--- config.mk ---
export PLATFORM = asap7
export DESIGN_NAME = psg_volume_sequencer
export DESIGN_NICKNAME = d
export VERILOG_FILES = /design/src/rtl/psg_volume_sequencer.sv
export SDC_FILE = /design/constraint.sdc
export NUM_CORES = 1
export LEC_CHECK = 0
export BUFFER_PORTS_ARGS = -buffer_cell BUFx2_ASAP7_75t_R
export CORE_ASPECT_RATIO = 0.8
export CORE_UTILIZATION = 58
export CORNER = TC
export CTS_CLUSTER_SIZE = 10
export DETAILED_ROUTE_END_ITERATION = 10
export PLACE_DENSITY = 0.84
export SLEW_MARGIN = 20
export SYNTH_ARGS = -nofsm -noshare
export SYNTH_HDL_FRONTEND = slang
export SYNTH_SLANG_ARGS = --single-unit
--- constraint.sdc ---
# times in ps, capacitances in fF
create_clock -name clk -period 410 [get_ports clk]
set_input_delay 20.5 -clock clk [delete_from_list [all_inputs] [get_ports clk]]
set_output_delay 20.5 -clock clk [all_outputs]
set_load 1 [all_outputs]
--- src/rtl/psg_volume_sequencer.sv ---
// Shares one attenuation lookup across all PSG channels by scanning them one per clock after each sample tick.
// Optional sticky start-while-busy flag: define PSG_SEQ_OVERRUN_EN to add the overrun port.
module psg_volume_sequencer #(
    parameter int CHANNELS     = 4,
    parameter int CONTROL_BITS = 4,
    parameter int VOLUME_BITS  = 14,
    parameter int OUT_BITS     = VOLUME_BITS + $clog2(CHANNELS)
) (
    input  logic                             clk,
    input  logic                             rst_n,
    input  logic                             start,
    input  logic [CHANNELS-1:0]              chan_in,
    input  logic [CHANNELS*CONTROL_BITS-1:0] chan_att,
    output logic                             lut_in,
    output logic [CONTROL_BITS-1:0]          lut_control,
    input  logic [VOLUME_BITS-1:0]           lut_volume,
    output logic [OUT_BITS-1:0]              sample,
    output logic                             sample_valid,
    output logic                             busy
`ifdef PSG_SEQ_OVERRUN_EN
    ,
    output logic                             overrun
`endif
);

    localparam int IDX_BITS = $clog2(CHANNELS);
    localparam logic [IDX_BITS-1:0] LAST_IDX = IDX_BITS'(CHANNELS - 1);

    typedef enum logic {IDLE, SCAN} state_t;

    state_t                            state_q, state_d;
    logic [IDX_BITS-1:0]               idx_q, idx_d;
    logic [OUT_BITS-1:0]               acc_q, acc_d;
    logic [CHANNELS-1:0]               snap_in_q, snap_in_d;
    logic [CHANNELS*CONTROL_BITS-1:0]  snap_att_q, snap_att_d;
    logic [OUT_BITS-1:0]               sample_q, sample_d;
    logic                              valid_q, valid_d;
`ifdef PSG_SEQ_OVERRUN_EN
    logic                              overrun_q, overrun_d;
`endif

    // State register.
    // NOTE: the snapshot is a handful of flops, not a RAM, so it is reset along with everything else.
    always_ff @(posedge clk or negedge rst_n) begin
        if (!rst_n) begin
            state_q    <= IDLE;
            idx_q      <= '0;
            acc_q      <= '0;
            snap_in_q  <= '0;
            snap_att_q <= '0;
            sample_q   <= '0;
            valid_q    <= 1'b0;
`ifdef PSG_SEQ_OVERRUN_EN
            overrun_q  <= 1'b0;
`endif
        end else begin
            // NOTE: non-blocking so every flop samples pre-edge values regardless of statement order.
            state_q    <= state_d;
            idx_q      <= idx_d;
            acc_q      <= acc_d;
            snap_in_q  <= snap_in_d;
            snap_att_q <= snap_att_d;
            sample_q   <= sample_d;
            valid_q    <= valid_d;
`ifdef PSG_SEQ_OVERRUN_EN
            overrun_q  <= overrun_d;
`endif
        end
    end

    // Next-state and datapath.
    always_comb begin
        // NOTE: hold-value defaults on every path keep this block free of inferred latches.
        state_d    = state_q;
        idx_d      = idx_q;
        acc_d      = acc_q;
        snap_in_d  = snap_in_q;
        snap_att_d = snap_att_q;
        sample_d   = sample_q;
        valid_d    = 1'b0;
        unique case (state_q)
            IDLE: begin
                if (start) begin
                    snap_in_d  = chan_in;
                    snap_att_d = chan_att;
                    idx_d      = '0;
                    acc_d      = '0;
                    state_d    = SCAN;
                end
            end
            SCAN: begin
                acc_d = acc_q + OUT_BITS'(lut_volume);
                if (idx_q == LAST_IDX) begin
                    sample_d = acc_d;
                    valid_d  = 1'b1;
                    state_d  = IDLE;
                end else begin
                    idx_d = idx_q + 1'b1;
                end
            end
            default: state_d = IDLE;
        endcase
`ifdef PSG_SEQ_OVERRUN_EN
        overrun_d = overrun_q;
        if (start && state_q == SCAN) overrun_d = 1'b1;
        // The pulse that ends a pass acknowledges the flag; it overrides a same-edge set.
        if (valid_q) overrun_d = 1'b0;
`endif
    end

    // Outputs, decoded from registers only; IDLE presents a silent lookup request.
    always_comb begin
        busy        = (state_q == SCAN);
        lut_in      = 1'b0;
        lut_control = '1;
        if (state_q == SCAN) begin
            lut_in      = snap_in_q[idx_q];
            lut_control = snap_att_q[int'(idx_q)*CONTROL_BITS +: CONTROL_BITS];
        end
    end

    assign sample       = sample_q;
    assign sample_valid = valid_q;
`ifdef PSG_SEQ_OVERRUN_EN
    assign overrun      = overrun_q;
`endif

endmodule

# ---- Word level (Yosys, flattened, before mapping)
# Index checks and enable logic that the tools add are counted.
dict set report totals {
  regBits 56
  in_bits 37
  output_inout_bits 23
  elab_cells 32
}
dict set report classes {
  n_addsub 2
  magnitude_cmp 1
  n_eq_ne 3
  shifts 1
  n_mux 14
  bitwise 1
  n_reduce_logical 3
}
# cell n
set op_table {}
lappend op_table {{$pmux 16 s2} 1}
lappend op_table {{$add 16x14->16} 1}
lappend op_table {{$mux 16} 1}
lappend op_table {{$shiftx 16x5->4} 1}
lappend op_table {{$mux 1} 6}
lappend op_table {{$reduce_and 2->1} 3}
lappend op_table {{$mux 2} 2}
lappend op_table {{$mux 4} 1}
lappend op_table {{$ne 2x2->1 const B} 2}
lappend op_table {{$pmux 2 s2} 1}
lappend op_table {{$lt 2x3->1 const B} 1}
lappend op_table {{$add 2x1->2 const B} 1}
lappend op_table {{$bmux 1 s2} 1}
lappend op_table {{$eq 2x2->1 const B} 1}
lappend op_table {{$pmux 1 s2} 1}
lappend op_table {{$not 1->1} 1}

# ---- Longest topological paths before layout
# Gate-level depths: netlist of run 1.
dict set report depth {
  ltp_word 3
  mapped_depth 9
  ltp_nobuf 9
}

# ---- Worst setup path after synthesis of run 1
# No wires, ideal clock.
dict set report synth_timing {
  kind {reg2reg}
  startpoint {reg acc_q[0]}
  endpoint {reg sample_q[14], in the netlist sample[14]}
  setup_ps 24.2
  t_arrival_ps 305.5
  required_ps 385.8
  setup_slack_ps 80.3
  stages_incl_launch_ff 10
  path_buffers 0
  synth_period_minus_slack_ps 329.7
  cell_sequence {DFFASRHQNx1 INVx1 AND2x2 FAx1 MAJx2 OR3x1 AO21x1 NAND2x1 OR4x1 AND5x1}
}
dict set report synth_between {
  elab_chain_len 1
}
# element line
set synth_lines {}
lappend synth_lines {{start, declared} 33} ;# logic [OUT_BITS-1:0] acc_q, acc_d;
lappend synth_lines {{start signal, assigned} 48} ;# acc_q <= '0;
lappend synth_lines {{start signal, assigned} 60} ;# acc_q <= acc_d;
lappend synth_lines {{$add 16x14->16} 92} ;# acc_d = acc_q + OUT_BITS'(lut_volume);
lappend synth_lines {{end signal, assigned} 63} ;# sample_q <= sample_d;
lappend synth_lines {{end, declared} 36} ;# logic [OUT_BITS-1:0] sample_q, sample_d;
# No other way between the ends.
# A chain may end at the register's enable or synchronous reset.

# ---- Final worst setup path of run 1
dict set report layout_timing {
  startpoint {reg state_q, in the netlist busy}
  endpoint {out lut_in}
}
dict set report layout_between {
  elab_chain_len 1
}
# element line
set layout_lines {}
lappend layout_lines {{start, declared} 31} ;# state_t state_q, state_d;
lappend layout_lines {{start signal, assigned} 58} ;# state_q <= state_d;
lappend layout_lines {{$mux 1} 116} ;# if (state_q == SCAN) begin
lappend layout_lines {{end, declared} 14} ;# output logic lut_in,
# No other way between the ends.

==> results of run 1 <==
==> kinds of logic (layout without fill, tap and decap cells) <==
kind of cell               count (synthesis)  count (layout)
and+or+nand+nor                          140             140
buffers and inverters                     75             165
other                                      1              56
xor gates and xnor gates                  28              28
AOI/OAI and AO/OA                        106             106
adders and majority gates                  4               4
DFF                                       56              56
==> metal layers <==
metal / vias to the layer above / share of wire (%) / GRT usage [%]
M5: 0 / 2.3 / 2.02
M6: 0 / 0 / 0
M3: 332 / 48 / 19.9
M1: 1602 / - / -
M7: - / 0 / 0
M4: 43 / 14 / 2.65
M2: 2278 / 36 / 24.0
==> power by group through the flow <==
stage	Combinational, mW	Clock (mW)	Sequential, mW
finish	0.703	0.0852	0.337
global route	0.736	0.0903	0.342
CTS	0.699	0.0857	0.337
detailed placement	0.692	0	0.342
floorplan	0.599	0	0.331
global placement	0.682	0	0.339
==> worst min-delay path, cell delays in order <==
cell and delay [ps]:
BUFx2 13, BUFx2 15, BUFx2 23, BUFx12f 23
==> per-stage QoR <==
step | instance area, um^2 | instances | util (%) | hold WS, ps | total power [mW]
6_report | 66.6 | 619 | 71.0 | 2.26 | 1.13
5_1_grt | 66.6 | 619 | 71.0 | 2.34 | 1.17
4_1_cts | 65.9 | 614 | 70.2 | 3.04 | 1.12
3_5_place_dp | 62.8 | 575 | 66.9 | 45.2 | 1.03
3_3_place_gp | 62.8 | 575 | 66.9 | 45.0 | 1.02
2_1_floorplan | 57.6 | 465 | - | -0.663 | 0.930
==> final cells by class <==
| cell class | instances | area, um^2 |
|---|---|---|
| inverters | 58 | 2.57 |
| tie cells | 56 | 2.45 |
| flip-flops and latches | 56 | 21.2 |
| clock buffers | 7 | 0.758 |
| clock inverters | 1 | 0.0875 |
| fillers | 481 | 27.2 |
| repair buffers | 99 | 7.63 |
| multi-input cells | 278 | 30.0 |
| well taps | 64 | 1.87 |
==> cell usage in the layout, fill, tap and decap left out, types with 7 or more instances in the layout <==
cell / instances
XNOR2x2: 16
INVx1: 56
NOR2x1: 18
TIEHIx1: 56
NAND2x1: 26
OA211x2: 18
AND3x1: 25
OA21x2: 13
DFFASRHQNx1: 56
OAI21x1: 7
BUFx2: 94
AO21x1: 38
OR3x1: 22
AND2x2: 29
==> sequential cells by signal, indices dropped and copies added (netlist names) <==
signal,flops
snap_att_q,16
sample,16
sample_valid,1
idx_q,2
busy,1
acc_q,16
snap_in_q,4
==> worst max-delay path by stage <==
| stage | to | slack (ps) | cells after the start |
|---|---|---|---|
| 3_5_place_dp | sample[14] | 62 | 9 |
| 4_1_cts | lut_in | 52 | 4 |
| 2_1_floorplan | sample[14] | 80 | 9 |
| 5_1_grt | lut_in | 38 | 4 |
| 3_3_place_gp | sample[14] | 70 | 9 |
| 6_report | lut_in | 51 | 4 |
==> what timing repair did <==
item                                   CTS  global route
resized for setup                        0             0
hold buffers                            31             3
endpoints found under the hold margin   21            16
==> impl_metrics.csv, run 1 <==
group,metric,value,unit
outcome,outcome,"completed",
power_and_ir_drop,power_density_normalized_to_cell_area,16900,nW/um^2
sta,grt_setup_unrepaired,"no",
synthesis,synth.distinct_cells,42,
setup_path,worst-r2r-cell-count,9,
synthesis,post_synth_inst_count,410,
clocking,root_buffer,"BUFx4",
worst_hold_path,hold_class,"in -> async",
drt,drt-total-wl,1120,um
drt,m4_routed_wirelength,152,um
layout,antenna_cells,0,
drt,wl_m2,407,um
placed_design,portBuffers,59,
sta,tns,0,ps
clocking,tritoncts,"done",
synthesis,post-synth-top-area-fraction,38.5,%
floorplan,design.core.area,93.8,um^2
synthesis,synthXorXnorAreaFrac,8.29,%
power_and_ir_drop,share_of_total_power_consumed_by_net_switching,40.5,%
sta,hold_violations,0,
global_routing,vias_in_the_first_global_route,3916,
floorplan,die_area,138,um^2
power_and_ir_drop,power_frac_seq,29.9,%
drt,ant_nets,0,
floorplan,start_util,58.9,%
synthesis,avgSynthCellArea,0.135,um^2
power_and_ir_drop,cellInternalPower,0.669,mW
setup_path,critical_path.cell_chain,"BUFx3 -> INVx1 -> OA21x2 -> BUFx2",
power_and_ir_drop,part_of_the_total_power_dissipated_in_the_clock_network,7.6,%
setup_path,cp_slowest_cell,"INVx1",
floorplan,die_width,12.9,um
clocking,cts_inserted_buffers,5,
drt,drt_pre_antenna_iters,4,
setup_path,peak_per_stage_delay_on_the_critical_path,89,ps
sta,maxClockFrequency,2790,MHz
sta,timing.clock.skew,4.49,ps
setup_path,cp-end-kind,"output port",
setup_path,setup.worst_path.start,"busy",
setup_path,critical_path.reg2reg.startpoint,"acc_q[0]",
drt,drt-initial-drc-count,153,
synthesis,synthesis.yosys.warnings,1,
synthesis,ys_top_cells_by_count,"DFFASRHQNx1 (56), INVx1 (56), AO21x1 (38)",
synthesis,synthArstFlopShare,100,%
drt,dr_total_vias,4255,
drt,m3_routed_wl,531,um
synthesis,synth_seq_area_share,38.5,%
clocking,cts_sinks,56,
setup_path,critical_path_arrival,338,ps
global_routing,grt_start_max_net_pins,57,
synthesis,synth-simple-area-share,23.0,%
clocking,cts-htree-levels,2,
synthesis,synthesized_area_fraction_occupied_by_ao_oa_aoi_and_oai_cells,21.9,%
setup_path,critPathRequiredTime,390,ps
setup_path,critPathTopFamily,"buffers and inverters",
layout,area_growth_syn_to_layout,20.6,%
clocking,maximum_buffer_depth_of_the_clock_tree,2,
global_routing,gr-total-overflow,0,
floorplan,row_count,32,
clocking,clock_latency_at_the_later_pin_of_the_worst_skew_pair,60,ps
drt,vias_per_cell,6.87,
global_routing,grt_util_all_layers,9.94,%
clocking,cts_post_setup_buffers_inserted,0,
power_and_ir_drop,power.combinational.fraction,62.5,%
setup_path,critical_path_buf_inv_count,3,
layout,nNetsFinal,592,
sta,timing.final.setup_violations,0,
setup_path,start_kind,"flop",
synthesis,post_synthesis_instance_area,55.2,um^2
sta,max_transition_margin,44.4,%
sta,report.final.slew_viol_count,0,
global_routing,grt_pass1_wl,1790,um
setup_path,worstPathMaxFanout,24,
synthesis,yosys_register_bits,56,
setup_path,reg2reg_to,"sample[14]",
drt,wl_per_cell,1.80,um
placed_design,routabilityCongestion,0.557,
synthesis,synth_adder_area_share,1.08,%
synthesis,synth-main-ff-cell,"DFFASRHQNx1",
setup_path,regToRegSetupSlack,57,ps
power_and_ir_drop,power.static_leakage,43.9,nW
power_and_ir_drop,peakVddDrop,8000,uV
synthesis,synth_largest_area_cell,"DFFASRHQNx1",
floorplan,die_height,10.7,um
synthesis,combinational_family_with_the_most_area_after_synthesis,"simple AND/OR/NAND/NOR gates",
run,max_cap_viol_count,0,
power_and_ir_drop,switchingPower,0.456,mW
synthesis,post_synth_main_area_contributors,"DFFASRHQNx1 (38%), AO21x1 (6.0%), XNOR2x2 (4.6%)",
sta,post-route-min-period,359,ps
clocking,clk_pin_slew_worst_paths,31,ps
sta,worstMarginPinSlew,178,ps
floorplan,io_pins,60,
setup_path,crit_type,"reg -> out",
layout,fraction_of_layout_cells_with_a_size_suffix_above_1,37.8,%
placed_design,place_ws,62.2,ps
drt,detail_route.drc_violations,0,
placed_design,detailedPlacementHpwl,816,um
sta,timing.final.crit_share,87.5,%
sta,finalWorstSetupSlack,51.3,ps
Note: power is estimated with default switching activity, not from simulation.
==> run 2: changes to the inputs <==
- CORE_UTILIZATION: 58 -> 53
- PLACE_DENSITY: 0.84 -> 0.81
- clock period: 410 -> 305 ps (I/O delays scaled with it)
==> run 2 against run 1 <==
  * The flow now finishes with violations (hold timing, setup timing)
  * Non-clock buffer count up 28
  * Worst setup slack worse by 76 ps
  * Final area up 4.0%
  * First-iteration DRC count up 0.65%
==> impl_metrics.csv, run 2 (synthesis gave the netlist of run 1 again) <==
group,metric,value,unit
floorplan,design.core.area,101,um^2
drt,drt-initial-drc-count,154,
drt,ant_nets,0,
sta,timing.final.setup_violations,9,
clocking,cts_sinks,56,
clocking,maximum_buffer_depth_of_the_clock_tree,2,
placed_design,portBuffers,59,
power_and_ir_drop,peakVddDrop,6040,uV
floorplan,io_pins,60,
clocking,cts_inserted_buffers,5,
layout,final_cell_mix,"BUFx2 (96), DFFASRHQNx1 (56), TIEHIx1 (56)",
drt,detail_route.drc_violations,0,
setup_path,worstPathMaxFanout,4,
sta,post-route-min-period,330,ps
setup_path,critical_path_arrival,372,ps
floorplan,die_height,11.1,um
setup_path,cp-end-kind,"flop",
setup_path,reg2reg_to,"sample[14]",
global_routing,grt_pass1_wl,1850,um
floorplan,start_util,54.6,%
clocking,cts-htree-levels,2,
layout,area_growth_syn_to_layout,25.4,%
clocking,tritoncts,"done",
layout,final_cells,649,
sta,whs,-0.476,ps
sta,hold_violations,1,
sta,report.final.slew_viol_count,0,
floorplan,die_area,149,um^2
drt,drt-total-wl,1160,um
power_and_ir_drop,power.static_leakage,47.3,nW
sta,max_transition_margin,70.5,%
setup_path,critPathRequiredTime,347,ps
run,max_cap_viol_count,0,
global_routing,grt_start_max_net_pins,57,
clocking,clock_latency_at_the_later_pin_of_the_worst_skew_pair,59,ps
drt,wl_m2,434,um
drt,m4_routed_wirelength,137,um
floorplan,row_count,33,
floorplan,die_width,13.4,um
placed_design,place_inst,592,
setup_path,critical_path.reg2reg.startpoint,"acc_q[0]",
sta,timing.final.crit_share,108,%
setup_path,start_kind,"flop",
setup_path,worst-r2r-cell-count,9,
power_and_ir_drop,power_density_normalized_to_cell_area,23100,nW/um^2
placed_design,detailedPlacementHpwl,845,um
setup_path,crit_type,"reg -> reg",
setup_path,regToRegSetupSlack,-25,ps
outcome,failed_checks,"hold timing, setup timing",
sta,timing.clock.skew,3.75,ps
layout,fraction_of_layout_cells_with_a_size_suffix_above_1,41.2,%
placed_design,routabilityCongestion,0.568,
worst_hold_path,hold_class,"in -> async",
drt,wl_per_cell,1.78,um
sta,maxClockFrequency,3030,MHz
sta,worstMarginPinSlew,94.5,ps
layout,antenna_cells,0,
drt,dr_total_vias,4418,
clocking,clk_pin_slew_worst_paths,31,ps
sta,finalWorstSetupSlack,-25.0,ps
layout,nNetsFinal,620,
outcome,outcome,"complete, but fails checks",
global_routing,vias_in_the_first_global_route,4007,
layout,mostFrequentLayoutCell,"BUFx2",
clocking,root_buffer,"BUFx4",
drt,drt_pre_antenna_iters,4,
drt,vias_per_cell,6.81,
sta,tns,-95.5,ps
sta,grt_setup_unrepaired,"yes",
global_routing,gr-total-overflow,0,
global_routing,grt_util_all_layers,9.43,%
drt,m3_routed_wl,552,um
[run 2: changes by cell type in the layout (fill, tap and decap cells not counted), sizes merged]
cell | previous run | this run
BUF | 106 | 134
[run 2: report_power, final]
part | leakage [nW] | switching [mW] | total [mW] | internal, mW
logic | 36.6 | 0.488 | 1.04 | 0.547
clock network | 1.05 | 0.0684 | 0.117 | 0.0483
registers | 9.67 | 0.0747 | 0.446 | 0.371
total | 47.3 | 0.631 | 1.60 | 0.967
[run 2: critical path: stages (launching register included)]
cell         delay, ps
DFFASRHQNx1         66
INVx1               16
AND2x2              24
FAx1                24
MAJx2               37
OR3x1               37
AO21x1              30
NAND2x1             22
OR4x1               21
AND5x1              36
[run 2: stage by stage]
stage               worst slack, ps  area [um^2]  total power, mW  utilization (%)
floorplan                     -22.3         57.6             1.25                -
global placement              -18.8         64.2             1.42             63.5
detailed placement            -25.9         64.2             1.43             63.5
CTS                           -22.1         67.6             1.56             66.9
global route                  -35.6         69.2             1.66             68.5
finish                        -25.0         69.2             1.60             68.5
[run 2: worst max-delay path by stage]
stage / from / to / slack, ps
6_report: acc_q[0] / sample[14] / -25
5_1_grt: acc_q[0] / sample[14] / -36
3_5_place_dp: acc_q[0] / sample[14] / -26
3_3_place_gp: acc_q[0] / sample[14] / -19
4_1_cts: acc_q[0] / sample[14] / -22
2_1_floorplan: acc_q[0] / sample[14] / -22
[run 2: final cells by class]
class | instances | area [um^2]
Sequential cell | 56 | 21.2
Multi-Input combinational cell | 278 | 30.1
Tap cell | 66 | 1.92
Tie cell | 56 | 2.45
Clock inverter | 1 | 0.0729
Inverter | 58 | 2.58
Clock buffer | 7 | 0.787
Timing Repair Buffer | 127 | 10.1
Fill cell | 504 | 31.8
[run 2: per-layer routing]
layer	track usage [%]	share of wire (%)	vias up
M2	23.7	38	2398
M5	1.91	2.7	0
M3	18.3	48	321
M1	-	-	1659
M7	0	0	-
M6	0	0	0
M4	2.17	12	40
[run 2: timing repair]
action,CTS,global route
endpoints found under the setup margin,14,18
hold buffers,31,5
pin swaps,9,12
setup buffers,3,9
gates resized for setup,0,3
endpoints found under the hold margin,21,23
